File: src/rtl/qspi_prog_pkg.sv
// Shared opcodes, error codes, FSM states and size constants for the
// QSPI flash-update sequencer.
package qspi_prog_pkg;

  localparam int unsigned ADDR_W            = 24;
  localparam int unsigned PAGE_BYTES_DFLT   = 256;
  localparam int unsigned SECTOR_BYTES_DFLT = 4096;

  localparam logic [2:0] OP_PP = 3'd1;
  localparam logic [2:0] OP_SE = 3'd2;

  typedef enum logic [2:0] {
    ERR_OK      = 3'd0,
    ERR_ALIGN   = 3'd1,
    ERR_RANGE   = 3'd2,
    ERR_ENGINE  = 3'd3,
    ERR_TIMEOUT = 3'd4,
    ERR_ABORT   = 3'd5
  } err_e;

  typedef enum logic [2:0] {
    ST_IDLE,
    ST_CHECK,
    ST_SE_ISSUE,
    ST_SE_WAIT,
    ST_PP_ISSUE,
    ST_PP_DATA,
    ST_PP_WAIT,
    ST_FINISH
  } state_e;

  // Page-program chunk: what is left, capped at the room left in the current page.
  function automatic logic [8:0] pp_chunk(input logic [23:0] remaining,
                                          input logic [8:0]  room);
    if (remaining < {15'd0, room}) return remaining[8:0];
    else                           return room;
  endfunction

endpackage

File: src/rtl/qspi_op_watchdog.sv
// Per-operation watchdog: loaded when an engine op starts, cleared when it ends,
// flags expiry once TIMEOUT_CYCLES have elapsed without a clear.
module qspi_op_watchdog #(
  parameter int unsigned TIMEOUT_CYCLES = 2000000
) (
  input  logic HCLK,
  input  logic HRESET,
  input  logic load,
  input  logic clear,
  output logic expired
);

  localparam int unsigned CNT_W = $clog2(TIMEOUT_CYCLES + 1);

  logic [CNT_W-1:0] cnt;
  logic             active;

  always_ff @(posedge HCLK) begin
    if (HRESET || clear) begin
      cnt    <= '0;
      active <= 1'b0;
    end else if (load) begin
      cnt    <= CNT_W'(TIMEOUT_CYCLES);
      active <= 1'b1;
    end else if (active && cnt != '0) begin
      cnt <= cnt - 1'b1;
    end
  end

  assign expired = active && (cnt == '0);

endmodule

File: src/rtl/qspi_update_seq.sv
// Flash-update sequencer: erases the covering sectors of a region, then streams
// the region into page-program ops split at page boundaries.
//
//   state       | meaning
//   ------------+-------------------------------------------------------
//   ST_IDLE     | waiting for cmd_start
//   ST_CHECK    | validate length, range and sector alignment
//   ST_SE_ISSUE | wait for engine idle, launch sector erase
//   ST_SE_WAIT  | erase in flight
//   ST_PP_ISSUE | wait for engine idle, launch page program
//   ST_PP_DATA  | forward source bytes to the engine
//   ST_PP_WAIT  | all bytes handed over, waiting for completion
//   ST_FINISH   | one-cycle done pulse, err_code valid
module qspi_update_seq
  import qspi_prog_pkg::*;
#(
  parameter int unsigned TIMEOUT_CYCLES = 2000000,
  parameter int unsigned PAGE_BYTES     = PAGE_BYTES_DFLT,
  parameter int unsigned SECTOR_BYTES   = SECTOR_BYTES_DFLT
) (
  input  logic        HCLK,
  input  logic        HRESET,
  input  logic        cmd_start,
  input  logic        cmd_erase,
  input  logic [23:0] cmd_addr,
  input  logic [23:0] cmd_len,
  input  logic        cmd_abort,
  input  logic [7:0]  src_data,
  input  logic        src_valid,
  output logic        src_ready,
  output logic        prog_start,
  output logic [2:0]  prog_op,
  output logic [23:0] prog_addr,
  output logic [8:0]  prog_byte_count,
  output logic [7:0]  prog_data_in,
  output logic        prog_data_valid,
  input  logic        prog_data_req,
  input  logic        prog_busy,
  input  logic        prog_done,
  input  logic        prog_error,
  output logic        busy,
  output logic        done,
  output logic [2:0]  err_code,
  output logic [23:0] cur_addr
);

  state_e      state, state_d;
  err_e        err_q, err_d;
  logic [23:0] cur_q, rem_q, rem_after;
  logic [24:0] end_q, sec_q, sec_next;
  logic        erase_q, abort_q, abort_hit;
  logic [8:0]  chunk_q, chunk_cnt, chunk_next, page_off, page_room;
  logic        start_acc, issue_se, issue_pp, se_done, pp_commit, byte_acc;
  logic        wd_expired, wd_clear;

  assign page_off   = 9'(cur_q & 24'(PAGE_BYTES - 1));
  assign page_room  = 9'(PAGE_BYTES) - page_off;
  assign chunk_next = pp_chunk(rem_q, page_room);
  assign rem_after  = rem_q - 24'(chunk_q);
  assign sec_next   = sec_q + 25'(SECTOR_BYTES);
  assign abort_hit  = abort_q || cmd_abort;
  assign byte_acc   = (state == ST_PP_DATA) && src_valid && prog_data_req;

  always_comb begin
    state_d   = state;
    err_d     = err_q;
    start_acc = 1'b0;
    issue_se  = 1'b0;
    issue_pp  = 1'b0;
    se_done   = 1'b0;
    pp_commit = 1'b0;
    case (state)
      ST_IDLE: begin
        if (cmd_start) begin
          start_acc = 1'b1;
          state_d   = ST_CHECK;
        end
      end
      ST_CHECK: begin
        if (rem_q == 24'd0) begin
          state_d = ST_FINISH;
          err_d   = ERR_OK;
        end else if (end_q > 25'h100_0000) begin
          state_d = ST_FINISH;
          err_d   = ERR_RANGE;
        end else if (erase_q && (cur_q & 24'(SECTOR_BYTES - 1)) != 24'd0) begin
          state_d = ST_FINISH;
          err_d   = ERR_ALIGN;
        end else begin
          state_d = erase_q ? ST_SE_ISSUE : ST_PP_ISSUE;
        end
      end
      ST_SE_ISSUE: begin
        if (abort_hit) begin
          state_d = ST_FINISH;
          err_d   = ERR_ABORT;
        end else if (!prog_busy) begin
          issue_se = 1'b1;
          state_d  = ST_SE_WAIT;
        end
      end
      ST_SE_WAIT: begin
        if (prog_error) begin
          state_d = ST_FINISH;
          err_d   = ERR_ENGINE;
        end else if (prog_done) begin
          se_done = 1'b1;
          state_d = (sec_next < end_q) ? ST_SE_ISSUE : ST_PP_ISSUE;
        end else if (wd_expired) begin
          state_d = ST_FINISH;
          err_d   = ERR_TIMEOUT;
        end
      end
      ST_PP_ISSUE: begin
        if (abort_hit) begin
          state_d = ST_FINISH;
          err_d   = ERR_ABORT;
        end else if (!prog_busy) begin
          issue_pp = 1'b1;
          state_d  = ST_PP_DATA;
        end
      end
      ST_PP_DATA, ST_PP_WAIT: begin
        // The engine may complete or fail before it has pulled every byte.
        if (prog_error) begin
          state_d = ST_FINISH;
          err_d   = ERR_ENGINE;
        end else if (prog_done) begin
          pp_commit = 1'b1;
          state_d   = (rem_after != 24'd0) ? ST_PP_ISSUE : ST_FINISH;
        end else if (state == ST_PP_DATA && byte_acc && chunk_cnt == 9'd1) begin
          state_d = ST_PP_WAIT;
        end else if (wd_expired) begin
          state_d = ST_FINISH;
          err_d   = ERR_TIMEOUT;
        end
      end
      ST_FINISH: state_d = ST_IDLE;
      default:   state_d = ST_IDLE;
    endcase
  end

  always_ff @(posedge HCLK) begin
    if (HRESET) state <= ST_IDLE;
    else        state <= state_d;
  end

  always_ff @(posedge HCLK) begin
    if (HRESET) begin
      cur_q           <= '0;
      rem_q           <= '0;
      end_q           <= '0;
      sec_q           <= '0;
      erase_q         <= 1'b0;
      abort_q         <= 1'b0;
      err_q           <= ERR_OK;
      chunk_q         <= '0;
      chunk_cnt       <= '0;
      prog_start      <= 1'b0;
      prog_op         <= '0;
      prog_addr       <= '0;
      prog_byte_count <= '0;
    end else begin
      prog_start <= issue_se || issue_pp;
      if (start_acc) begin
        cur_q   <= cmd_addr;
        rem_q   <= cmd_len;
        sec_q   <= {1'b0, cmd_addr};
        end_q   <= {1'b0, cmd_addr} + {1'b0, cmd_len};
        erase_q <= cmd_erase;
        err_q   <= ERR_OK;
        abort_q <= 1'b0;
      end else begin
        err_q   <= err_d;
        abort_q <= (state == ST_IDLE || state == ST_FINISH) ? 1'b0 : abort_hit;
      end
      if (issue_se) begin
        prog_op         <= OP_SE;
        prog_addr       <= sec_q[23:0];
        prog_byte_count <= 9'd0;
      end
      if (issue_pp) begin
        prog_op         <= OP_PP;
        prog_addr       <= cur_q;
        prog_byte_count <= chunk_next;
        chunk_q         <= chunk_next;
        chunk_cnt       <= chunk_next;
      end else if (byte_acc && chunk_cnt != 9'd0) begin
        chunk_cnt <= chunk_cnt - 9'd1;
      end
      if (se_done) sec_q <= sec_next;
      if (pp_commit) begin
        cur_q <= cur_q + 24'(chunk_q);
        rem_q <= rem_after;
      end
    end
  end

  assign wd_clear = se_done || pp_commit || (state_d == ST_FINISH);

  qspi_op_watchdog #(
    .TIMEOUT_CYCLES (TIMEOUT_CYCLES)
  ) u_watchdog (
    .HCLK    (HCLK),
    .HRESET  (HRESET),
    .load    (issue_se || issue_pp),
    .clear   (wd_clear),
    .expired (wd_expired)
  );

  assign busy            = (state != ST_IDLE) && (state != ST_FINISH);
  assign done            = (state == ST_FINISH);
  assign src_ready       = (state == ST_PP_DATA) && prog_data_req;
  assign prog_data_valid = byte_acc;
  assign prog_data_in    = src_data;
  assign err_code        = err_q;
  assign cur_addr        = cur_q;

endmodule

File: config.mk
export PLATFORM = asap7
export DESIGN_NAME = qspi_update_seq
export DESIGN_NICKNAME = d
export VERILOG_FILES = /design/src/rtl/qspi_prog_pkg.sv /design/src/rtl/qspi_op_watchdog.sv /design/src/rtl/qspi_update_seq.sv
export SDC_FILE = /design/constraint.sdc
export NUM_CORES = 1
export LEC_CHECK = 0
export BUFFER_PORTS_ARGS = -buffer_cell BUFx2_ASAP7_75t_R
export CORE_ASPECT_RATIO = 0.6
export CORE_UTILIZATION = 58
export CORNER = TC
export CTS_CLUSTER_DIAMETER = 40
export CTS_CLUSTER_SIZE = 30
export DETAILED_ROUTE_END_ITERATION = 10
export PLACE_DENSITY_LB_ADDON = 0.15
export SLEW_MARGIN = 5
export SYNTH_ARGS = -nofsm -noshare
export SYNTH_HDL_FRONTEND = slang
export SYNTH_SLANG_ARGS = --single-unit
File: constraint.sdc
# times in ps, capacitances in fF
create_clock -name HCLK -period 990 [get_ports HCLK]
set_clock_uncertainty 10 [all_clocks]
set_input_delay 49.5 -clock HCLK [delete_from_list [all_inputs] [get_ports HCLK]]
set_output_delay 49.5 -clock HCLK [all_outputs]
set_load 10 [all_outputs]
# ---- Word-level counts from Yosys, hierarchy flattened
# Index checks and enable logic that the tools add are counted.
dict set report word_totals {
  reg_bits 182
  input_bits 66
  out_inout_bits 76
  wordCells 136
}
dict set report classes {
  addsub 7
  magnitude_cmp 3
  eq_ne 15
  mux 56
  n_reduce_logical 37
}
# op count
set op_table {}
lappend op_table {{24-bit 2-to-1 mux} 6}
lappend op_table {{3-bit 2-to-1 mux} 26}
lappend op_table {{25-bit 2-to-1 mux} 2}
lappend op_table {{24-bit nonzero test} 2}
lappend op_table {{9-bit 2-to-1 mux} 5}
lappend op_table {{21-bit 2-to-1 mux} 2}
lappend op_table {{24-bit by 24-bit adder with 25-bit output} 1}
lappend op_table {{25-bit by 13-bit adder with 25-bit output (second input constant)} 1}
lappend op_table {{25-bit > comparator (second input constant)} 1}
lappend op_table {{25-bit < comparator} 1}
lappend op_table {{24-bit by 9-bit adder with 24-bit output} 1}
lappend op_table {{24-bit zero test} 1}
lappend op_table {{24-bit by 9-bit < comparator with 1-bit output} 1}
lappend op_table {{24-bit by 9-bit subtractor with 24-bit output} 1}
lappend op_table {{21-bit zero test} 1}
lappend op_table {{3-bit case mux with 7 select lines} 1}
lappend op_table {{21-bit nonzero test} 1}
lappend op_table {{21-bit by 1-bit subtractor with 21-bit output (second input constant)} 1}
lappend op_table {{3-bit == test (second input constant)} 5}
lappend op_table {{1-bit 2-to-1 mux} 12}
lappend op_table {{3-bit != test (second input constant)} 4}
lappend op_table {{3-bit case mux with 4 select lines} 1}
lappend op_table {{1-bit logical AND} 10}
lappend op_table {{2-bit nonzero test} 5}
lappend op_table {{other kinds (16)} 26}

# ---- Longest topological paths before layout
# Gate-level depths: netlist of the first run.
dict set report depth {
  word_depth 13
  ltp_mapped 23
  mapped_depth_nobuf 22
}

# ---- Cells and area by module
# Synthesis of the first run repeated with hierarchy kept, for this count alone.
dict set report unflattened {
  hier_cells 1494
  hier_area_um2 186.289
}
# mod n_inst cells_per_inst area_each_um2 seq_area_each_um2
set modules_own_cells {}
lappend modules_own_cells {qspi_update_seq 1 1361 168.093 46.656}
lappend modules_own_cells {qspi_op_watchdog 1 133 18.196 6.415}

# ---- Worst setup path after synthesis of the first run
# No wires, ideal clock.
dict set report synth_timing {
  path_type {reg-to-reg}
  from {register cur_q[1] (netlist: cur_addr[1])}
  to {register cur_q[23] (netlist: cur_addr[23])}
  setup_ps 18.0
  arrival_ps 741.7
  t_required_ps 962.0
  setup_slack_ps 220.3
  stages_incl_launch_ff 23
  path_buffers 0
  period_less_slack_ps 769.7
  cell_sequence {DFFHQNx1 INVx1 FAx1 INVx1 FAx1 INVx1 FAx1 MAJx2 MAJx2 MAJx2 MAJx2 INVx1 FAx1 OR4x1 OR3x1 OR3x1 OR3x1 OR3x1 OR3x1 INVx1 AND4x1 AO21x1 OA21x2}
}
dict set report synth_via {
  elab_chain_cells 2
}
# item line_no
set synth_lines {}
lappend synth_lines {{from (decl)} qspi_update_seq.sv:49} ;# logic [23:0] cur_q, rem_q, rem_after;
lappend synth_lines {{from (signal assigned)} qspi_update_seq.sv:166} ;# cur_q <= cmd_addr;
lappend synth_lines {{from (signal assigned)} qspi_update_seq.sv:193} ;# cur_q <= cur_q + 24'(chunk_q);
lappend synth_lines {{24-bit by 9-bit adder with 24-bit output} qspi_update_seq.sv:193}
lappend synth_lines {{24-bit 2-to-1 mux} qspi_update_seq.sv:192} ;# if (pp_commit) begin
# No other way between the ends.
# A chain may end at the register's enable or synchronous reset.

# ---- Worst setup path after layout of the first run
# Same ends and word-level chain as after synthesis.

==> results.cfg, run 1 <==
[clock_network]
numCtsBuffers = 17
cts_tree = built
htree_num_levels = 4
cts_resized = 0
cts_buffer_depth = 2
clock_latency_ps = 82
cts_root_buf = BUFx8
clock-sinks = 182
clkTransAtPathRegs_ps = 16

[cells_and_area]
syn_to_final_growth_pct = 8.730
fin_cells = 1648
num_antenna_cells = 0
final_nets = 1609
layout.area.seq_um2 = 53.07
nFillCells = 1654
multi_input_area_um2 = 114.9
drive_above_1_share = 0.4063

[yosys]
synth_fa_ha_area_frac = 0.03554
avgSynthCellArea_um2 = 0.1249
synth_seq_cells = 182
synth_cell_types = 41
yosysSeqAreaShare = 0.2907
syn-num-nets = 1536
synthArstFlopShare = 0
syn_inst = 1462
synth-xor-area-share = 0.09665
synth_comb_area_leader = compound AO/OA/AOI/OAI gates
netlist_area_um2 = 182.5
dominantRegCellSynth = DFFHQNx1
synth_compound_area_frac = 0.2935
synth-simple-area-share = 0.2040
ys_warn_count = 1

[sta]
final_max_slew_viol_count = 0
timing.fmax_mhz = 1294
setup_viol = 0
fin_setup_tns_ps = 0
finalHoldViolations = 0
worst_slack_ps = 217.1
period_needed_ps = 772.9
worst_pin_slew_ps = 252.0
relSlewSlack = 0.2125
finalCritPeriodShare = 0.7807
grt_setup_unrepaired = false

[critical_path]
reg2reg_from = cur_addr[1]
criticalPathCategory = register to register
startpoint_type = register
critPathBufInv = 5
crit_fanout = 7
r2r_end = cur_addr[23]
critPathArrivalTime_ps = 829
cp-end-kind = register
worstPathCellList = INVx1 > FAx1 > INVx1 > FAx1 > INVx1 > FAx1 > MAJx2 > MAJx2 > MAJx2 > MAJx2 > INVx1 > FAx1 > OR4x1 > OR3x1 > OR3x1 > OR3x1 > OR3x1 > OR3x1 > INVx1 > AND4x1 > AO21x1 > OA21x2
path_delay_family = simple AND/OR/NAND/NOR gates
crit_required_ps = 1046
slowest_delay_ps = 74
rr_worst_depth = 22
r2r_slack_ps = 217
slowest_stage = DFFHQNx1

[floorplan]
row_count = 50
core_area_um2 = 308.4
die_h_um = 15.74
die_area_um2 = 392.0
die_x_um = 24.90
start_util = 0.5920
ioPinCount = 142

[job]
drv_cap = 0

[placement]
gp_congestion = 0.6173
dpl.hpwl_um = 3373
numPortBuffers = 124
dpl.cell_count = 1601
place_ws_ps = 225.8

[routing]
wl_m2_um = 1865
drt-initial-drc-count = 453
antenna_left = 0
wirelength_um = 4545
first_pass_iters = 4
vias = 14410
viasPerCell = 8.745
wl_m3_um = 1866
drc = 0
wire_per_inst_um = 2.758
routed-wl-m4_um = 675
highest_layer = M7

[outcome]
status = finished, final reports clean

[power_and_ir_drop]
p_int_uw = 773.6
power.share.combinational = 0.496
peakVddDrop_uv = 1962
power_density_mw_per_mm2 = 6436
netSwitchingPower_uw = 503.6
clkPwrFrac = 0.203
p_sw_frac = 0.3943
leakagePower_nw = 180.2
p_seq_frac = 0.301

[global_routing]
grt_pass1_vias = 12250
grt_pass1_wl_um = 6755
grtUsageTotal = 0.1380
grt_overflow = 0
grt_start_max_net_pins = 80

[worst_hold_path]
hold_depth = 4
min_from = cmd_addr[19]
min_to = sec_q[19]
hp-class = input port to register
tightest hold or removal path: stages:
cell and delay [ps]:
BUFx2 20, AO21x1 22, INVx1 9, AOI21x1 9
how the worst max path moves through the flow:
stage | from | to | cells after the start
final | cur_addr[1] | cur_addr[23] | 22
after global routing | cur_addr[1] | cur_addr[23] | 22
after CTS | cur_addr[1] | cur_addr[23] | 22
after detailed placement | cur_addr[1] | cur_addr[23] | 22
after global placement | cur_addr[1] | cur_addr[23] | 22
after floorplan | cur_addr[1] | cur_addr[23] | 22
power by group through the flow:
| stage | sequential (mW) | clock (mW) | combinational (mW) |
|---|---|---|---|
| 6_report | 0.384 | 0.260 | 0.634 |
| 5_1_grt | 0.387 | 0.268 | 0.656 |
| 4_1_cts | 0.382 | 0.260 | 0.629 |
| 3_5_place_dp | 0.389 | 0 | 0.624 |
| 3_3_place_gp | 0.388 | 0 | 0.621 |
| 2_1_floorplan | 0.363 | 0 | 0.574 |
sequential cells by signal, indices dropped and copies added, names as in the netlist:
register / cells
abort_q: 1
u_watchdog.cnt: 21
sec_q: 25
prog_start: 1
u_watchdog.active: 1
prog_addr: 24
prog_op: 2
erase_q: 1
cur_addr: 24
rem_q: 24
chunk_cnt: 9
err_code: 3
state: 3
prog_byte_count: 9
chunk_q: 9
end_q: 25
layer usage:
| layer | track usage | up-vias |
|---|---|---|
| M7 | 0 | - |
| M6 | 0.0004798 | 2 |
| M5 | 0.02443 | 12 |
| M4 | 0.05247 | 150 |
| M3 | 0.2326 | 1094 |
| M2 | 0.3682 | 7876 |
| M1 | - | 5277 |
synthesized netlist by cell type, drive strengths merged (32+ instances only):
| master | count | area [um^2] |
|---|---|---|
| MAJ | 37 | 4.855 |
| OA21 | 70 | 7.144 |
| AO21 | 89 | 7.786 |
| AND2 | 85 | 7.436 |
| AOI21 | 35 | 4.082 |
| DFFHQN | 182 | 53.07 |
| BUF | 92 | 7.042 |
| OR3 | 32 | 2.799 |
| OA211 | 86 | 10.03 |
| AO32 | 42 | 4.899 |
| AND3 | 59 | 5.263 |
| XOR2 | 41 | 6.576 |
| NOR2 | 50 | 4.374 |
| OR2 | 34 | 2.974 |
| INV | 170 | 7.436 |
| OAI21 | 42 | 4.899 |
| XNOR2 | 69 | 11.07 |
| NAND2 | 88 | 7.698 |
logic make-up (layout without fill, tap and decap cells):
family / count (synthesis) / after routing
flip-flops: 182 / 182
XOR/XNOR: 110 / 110
buffers and inverters: 262 / 348
AO/OA/AOI/OAI: 456 / 456
AND/OR/NAND/NOR: 406 / 406
other: 1 / 1
adder cells (fa/ha/maj): 45 / 45
per-stage QoR:
step           hold slack [ps]  area [um^2]  utilization  total power [mW]
2_1_floorplan            40.17        182.5            -            0.9371
3_3_place_gp             41.48        188.1       0.6101             1.009
3_5_place_dp             41.91        188.1       0.6101             1.013
4_1_cts                 0.1101        198.5       0.6436             1.271
5_1_grt                 0.4736        198.5       0.6436             1.311
6_report                 3.750        198.5       0.6436             1.277
timing repair:
item | CTS | global route
hold endpoints to repair | 15 | 0
setup endpoints to repair | 0 | 0
hold buffers | 15 | 0
setup buffers | 0 | 0
cell type report:
cell class | instances | area share
clock buffer | 20 | 0.03335
clock inverter | 12 | 0.01322
inverter | 170 | 0.03754
multi-input combinational | 1017 | 0.5792
sequential | 182 | 0.2674
tap | 100 | 0.01469
tie | 1 | 0.0002204
timing repair buffer | 146 | 0.05443
placed cells by master, fill, tap and decap left out, drive strengths merged, types with 9 or more instances in the layout:
cell and instances:
DFFHQN 182, AO221 31, AND5 10, OAI21 42, NOR2 50, BUF 166
AND3 59, AOI211 14, XNOR2 69, OR3 32, OR2 34, OA21 70
AO32 42, AO22 12, AOI21 35, NAND2 88, INV 176, OAI22 9
AO21 89, XOR2 41, MAJ 37, OA211 86, AND4 28, AND2 85
No activity file was read; power rests on OpenSTA's default activity.
==> run 2, diff against run 1 <==
- ABC_AREA: default -> 1
- clock period: 990 -> 750 ps (I/O delays scaled with it)
==> run 2 against run 1 <==
Net effect: largest cell class unchanged; hold slack got worse by 3.0 ps; fmax rose by 8.8%; global-route usage rose by 0.75 points; sequential share of layout area fell by 2.1 points; critical path type unchanged; clock power rose by 45%.
==> results.cfg, run 2 <==
[outcome]
status = finished, final reports clean

[critical_path]
criticalPathCategory = register to register
crit_fanout = 6
critPathBufInv = 4
critPathMostFrequentCell = NOR2x1
path_delay_family = simple AND/OR/NAND/NOR gates
crit_required_ps = 801
slowest_delay_ps = 78
critPathArrivalTime_ps = 761
slowest_stage = DFFHQNx1
cp-end-kind = register
startpoint_type = register

[yosys]
synth_top_area_share = 0.2694
yosys-top-cells-count = 231 x INVx1, 182 x DFFHQNx1, 127 x NOR2x1, 126 x AO21x1, 125 x NAND2x1
synthTopCellsByArea = DFFHQNx1 27%, XOR2x2 8.5%, NOR2x1 5.6%, AOI21x1 5.6%, AO21x1 5.6%
yosysSeqAreaShare = 0.2694
synth-simple-area-share = 0.2572
synth_seq_cells = 182
synth_compound_area_frac = 0.2656
netlist_area_um2 = 197.0
dominantRegCellSynth = DFFHQNx1
syn-num-nets = 1713
synthArstFlopShare = 0
synth_fa_ha_area_frac = 0.01436
synth-xor-area-share = 0.09857
synth_cell_types = 48
synth_comb_area_leader = compound AO/OA/AOI/OAI gates
yosysTopAreaCell = DFFHQNx1
avgSynthCellArea_um2 = 0.1202
ys_warn_count = 1
yosysMostFrequentCell = INVx1
syn_inst = 1639

[clock_network]
cts_setup_buffers = 0
cts_resized = 0
clock-sinks = 182
hold_buffers = 43
clock_latency_ps = 83
numCtsBuffers = 17
cts_root_buf = BUFx8
htree_num_levels = 4
cts_tree = built
cts_buffer_depth = 2
clkTransAtPathRegs_ps = 20

[routing]
first_pass_iters = 6
vias = 15480
wirelength_um = 5126
drc = 0
wire_per_inst_um = 2.747
drt-initial-drc-count = 311
antenna_left = 0
viasPerCell = 8.294

[cells_and_area]
num_antenna_cells = 0
utilization = 0.6465
design_area_um2 = 215.7
reg_top3 = end_q: 25 flops, sec_q: 25 flops
final_common_cell = INVx1
syn_to_final_growth_pct = 9.465
final_nets = 1823
nFillCells = 1777
layout_common_cells = 229 x INVx1, 182 x DFFHQNx1, 167 x BUFx2, 127 x NOR2x1, 126 x AO21x1
drive_above_1_share = 0.3337

[placement]
dpl.hpwl_um = 3873
numPortBuffers = 124
place_ws_ps = 52.65
gp_congestion = 0.5976
place_area_um2 = 202.5

[sta]
setup_viol = 0
timing.fmax_mhz = 1408
finalHoldViolations = 0
final_max_slew_viol_count = 0
relSlewSlack = 0.3535
grt_setup_unrepaired = false
finalCritPeriodShare = 0.9471
worst_pin_slew_ps = 206.9
fin_setup_tns_ps = 0
hold_slack_ps = 0.7139
worst_slack_ps = 39.69
period_needed_ps = 710.3

[power_and_ir_drop]
peakVddDrop_uv = 2614
clkPwrFrac = 0.215
p_int_mw = 1.003
leakagePower_nw = 195.8
power_density_mw_per_mm2 = 8121
p_seq_frac = 0.257
p_sw_frac = 0.4271
netSwitchingPower_uw = 747.9
power.share.combinational = 0.529

[floorplan]
row_count = 52
start_util = 0.5906
core_area_um2 = 333.6
die_area_um2 = 419.8
die_h_um = 16.28
die_x_um = 25.79
ioPinCount = 142

[global_routing]
grtUsageTotal = 0.1455
grt_overflow = 0
grt_pass1_wl_um = 7545
grt_start_max_net_pins = 52
grt_pass1_vias = 13210

[worst_hold_path]
hp-class = input port to register

[job]
drv_cap = 0
run 2: cell types whose count changed after synthesis, sizes merged, moves of 23 or more:
cell,before,now
AND2,85,111
NOR2,50,141
MAJ,37,9
AOI21,35,95
NAND2,88,129
XOR2,41,106
OA211,86,24
INV,170,242
AOI22,3,26
OR2,34,6
AO21,89,126
XNOR2,69,15
run 2: worst min-delay path: stages:
cell	delay (ps)
BUFx2	21
AO32x1	22
OA21x2	23
run 2: logic make-up (layout without fill, tap and decap cells):
kind of cell | Yosys count | after routing
XOR/XNOR | 121 | 121
AO/OA/AOI/OAI | 470 | 470
other | 1 | 1
adder cells (fa/ha/maj) | 17 | 17
AND/OR/NAND/NOR | 516 | 516
buffers and inverters | 332 | 455
flip-flops | 182 | 182
run 2: stage by stage:
| stage | cells | power [mW] |
|---|---|---|
| floorplan | 1639 | 1.265 |
| global placement | 1791 | 1.362 |
| detailed placement | 1791 | 1.368 |
| CTS | 1866 | 1.743 |
| global route | 1866 | 1.796 |
| finish | 1866 | 1.751 |
run 2: layout make-up:
| class | instances | area (um^2) | share of cell area |
|---|---|---|---|
| timing repair buffer | 181 | 13.46 | 0.06240 |
| tie | 1 | 0.04374 | 0.0002028 |
| inverter | 242 | 10.79 | 0.05003 |
| clock inverter | 9 | 2.333 | 0.01082 |
| clock buffer | 23 | 7.698 | 0.03570 |
| multi-input combinational | 1124 | 125.2 | 0.5807 |
| tap | 104 | 3.033 | 0.01406 |
| sequential | 182 | 53.07 | 0.2461 |
run 2: worst paths after layout:
| kind | slack [ps] | end | startpoint | cells past startpoint |
|---|---|---|---|---|
| max | 40 | cur_addr[23] | chunk_q[0] | 26 |
| min | 0.7 | sec_q[14] | cmd_addr[14] | 3 |
| max reg2reg | 40 | cur_addr[23] | chunk_q[0] | 26 |
| min reg2reg | 47 | u_watchdog.active | u_watchdog.active | 1 |
run 2: per-layer routing:
layer / wire, um / up-vias / GRT usage
M1: - / 5651 / -
M2: 2024 / 8355 / 0.3854
M3: 2118 / 1314 / 0.2495
M4: 874 / 150 / 0.05541
M5: 105 / 6 / 0.02242
M6: 2 / 0 / 0.0001478
M7: 0 / - / 0
run 2: power groups by stage:
stage | combinational (mW) | clock (mW) | sequential [mW]
5_1_grt | 0.959 | 0.384 | 0.453
3_5_place_dp | 0.910 | 0 | 0.458
4_1_cts | 0.919 | 0.375 | 0.449
3_3_place_gp | 0.905 | 0 | 0.457
6_report | 0.926 | 0.376 | 0.450
2_1_floorplan | 0.829 | 0 | 0.436
==> run 3, diff against run 2 <==
- CELL_PAD_IN_SITES_DETAIL_PLACEMENT: default -> 1
- CELL_PAD_IN_SITES_GLOBAL_PLACEMENT: default -> 1
- CORE_UTILIZATION: 58 -> 48
- GPL_TIMING_DRIVEN: default -> 1
==> run 3 against run 2 <==
Net effect: cell area increased by 0.28%; global-route usage is 0.87 points lower; utilization down 11 points; sequential power about the same; largest power group unchanged; power decreased by 2.2%; critical path depth unchanged; sequential share of layout area decreased by 0.068 points; sequential cell count unchanged; combinational power grew 2%; via count up 0.85%.
==> results.cfg, run 3 (synthesized netlist as in run 2, its figures left out) <==
[clock_network]
clock-sinks = 182
htree_num_levels = 4
clock_latency_ps = 83
numCtsBuffers = 17
cts_root_buf = BUFx8
cts_tree = built
cts_setup_buffers = 0
cts_buffer_depth = 2
clkTransAtPathRegs_ps = 16

[cells_and_area]
nFillCells = 2912
syn_to_final_growth_pct = 9.768
layout_common_cells = 228 x INVx1, 182 x DFFHQNx1, 175 x BUFx2, 127 x NOR2x1, 126 x AO21x1
design_area_um2 = 216.3
final_nets = 1833
utilization = 0.5388
fin_cells = 1915
num_antenna_cells = 0
final_common_cell = INVx1
multi_input_area_um2 = 125.2
reg_top3 = end_q: 25 flops, sec_q: 25 flops
layout.area.seq_um2 = 53.07
drive_above_1_share = 0.3380

[sta]
fin_setup_tns_ps = 0
period_needed_ps = 710.3
relSlewSlack = 0.2939
finalHoldViolations = 0
final_max_slew_viol_count = 0
worst_pin_slew_ps = 225.9
timing.fmax_mhz = 1408
setup_viol = 0
finalCritPeriodShare = 0.9471
grt_setup_unrepaired = false

[power_and_ir_drop]
p_int_uw = 945.1
power_mw = 1.713
p_seq_frac = 0.263
clkPwrFrac = 0.187
power.share.combinational = 0.550
peakVddDrop_uv = 2791
power_density_mw_per_mm2 = 7920
leakagePower_nw = 194.0
netSwitchingPower_uw = 767.5
p_sw_frac = 0.4481

[floorplan]
die_h_um = 17.69
die_area_um2 = 498.1
row_count = 57
core_area_um2 = 401.4
ioPinCount = 142
die_x_um = 28.16
start_util = 0.4908

[global_routing]
grt_overflow = 0
grt_pass1_wl_um = 8437
grtUsageTotal = 0.1369
grt_pass1_vias = 13960
grt_start_max_net_pins = 48

[critical_path]
startpoint_type = register
crit_fanout = 5
criticalPathCategory = register to register
cp-end-kind = register
crit_required_ps = 800
r2r_end = cur_addr[23]
rr_worst_depth = 26
r2r_slack_ps = 40
critPathArrivalTime_ps = 760
reg2reg_from = cur_addr[1]

[placement]
numPortBuffers = 124
place_area_um2 = 203.9
gp_congestion = 0.6110
dpl.cell_count = 1832
dpl.hpwl_um = 4336

[worst_hold_path]
hold_depth = 4
hp-class = input port to register
min_from = cmd_addr[8]
min_to = sec_q[8]

[routing]
vias = 15610
drt-initial-drc-count = 303
first_pass_iters = 4
wire_per_inst_um = 2.990
antenna_left = 0
viasPerCell = 8.150
wirelength_um = 5725
drc = 0

[outcome]
status = finished, final reports clean

[job]
drv_cap = 0
run 3: final cells by class:
cell class	count	share of cell area
Multi-Input combinational cell	1124	0.5791
Inverter	242	0.04996
Clock buffer	18	0.02548
Tap cell	143	0.01928
Timing Repair Buffer	191	0.06600
Sequential cell	182	0.2454
Clock inverter	14	0.01456
Tie cell	1	0.0002023
run 3: worst max-delay path by stage:
stage | startpoint | endpoint | cells past startpoint | slack (ps)
2_1_floorplan | cur_addr[1] | cur_addr[23] | 26 | 28
3_3_place_gp | cur_addr[1] | cur_addr[21] | 26 | 57
3_5_place_dp | cur_addr[1] | cur_addr[21] | 26 | 47
4_1_cts | cur_addr[1] | cur_addr[23] | 26 | 45
5_1_grt | cur_addr[1] | cur_addr[21] | 26 | 14
6_report | cur_addr[1] | cur_addr[23] | 26 | 40
run 3: through the flow:
step	hold slack, ps	worst slack [ps]
6_report	2.749	39.65
3_5_place_dp	44.36	46.60
4_1_cts	0.2062	44.89
2_1_floorplan	36.60	27.70
3_3_place_gp	44.35	56.86
5_1_grt	0.9845	14.01
run 3: what timing repair did:
item,4_1_cts,5_1_grt
endpoints found under the setup margin,0,0
hold buffers,51,0
hold endpoints to repair,46,0
resized for setup,0,0
run 3: layer usage:
| metal | global-route usage | up-vias | wire [um] |
|---|---|---|---|
| M6 | 0.0002469 | 0 | 0 |
| M4 | 0.04321 | 133 | 703 |
| M7 | 0 | - | 0 |
| M3 | 0.2382 | 1022 | 2437 |
| M5 | 0.02124 | 4 | 114 |
| M2 | 0.3695 | 8783 | 2468 |
| M1 | - | 5666 | - |
run 3: power by group through the flow:
stage	Combinational, mW	Clock (mW)	Sequential [mW]
final	0.942	0.321	0.450
after global routing	0.980	0.330	0.453
after CTS	0.937	0.321	0.449
after detailed placement	0.927	0	0.459
after global placement	0.919	0	0.458
after floorplan	0.829	0	0.436
run 3: critical path: stages (launching register included):
cell and delay (ps):
DFFHQNx1 69, INVx1 28, FAx1 22, INVx1 18, FAx1 21, INVx1 20, FAx1 19, INVx1 24
OA21x2 27, OA21x2 23, AND2x2 20, OA22x2 23, FAx1 28, NOR2x1 25, NAND2x1 18, NOR2x1 20
NAND2x1 18, NOR2x1 20, AND3x1 37, INVx1 14, OR4x1 43, NOR2x1 25, NAND2x1 20, OR3x1 35
XOR2x2 35, OAI21x1 10, AOI21x1 15
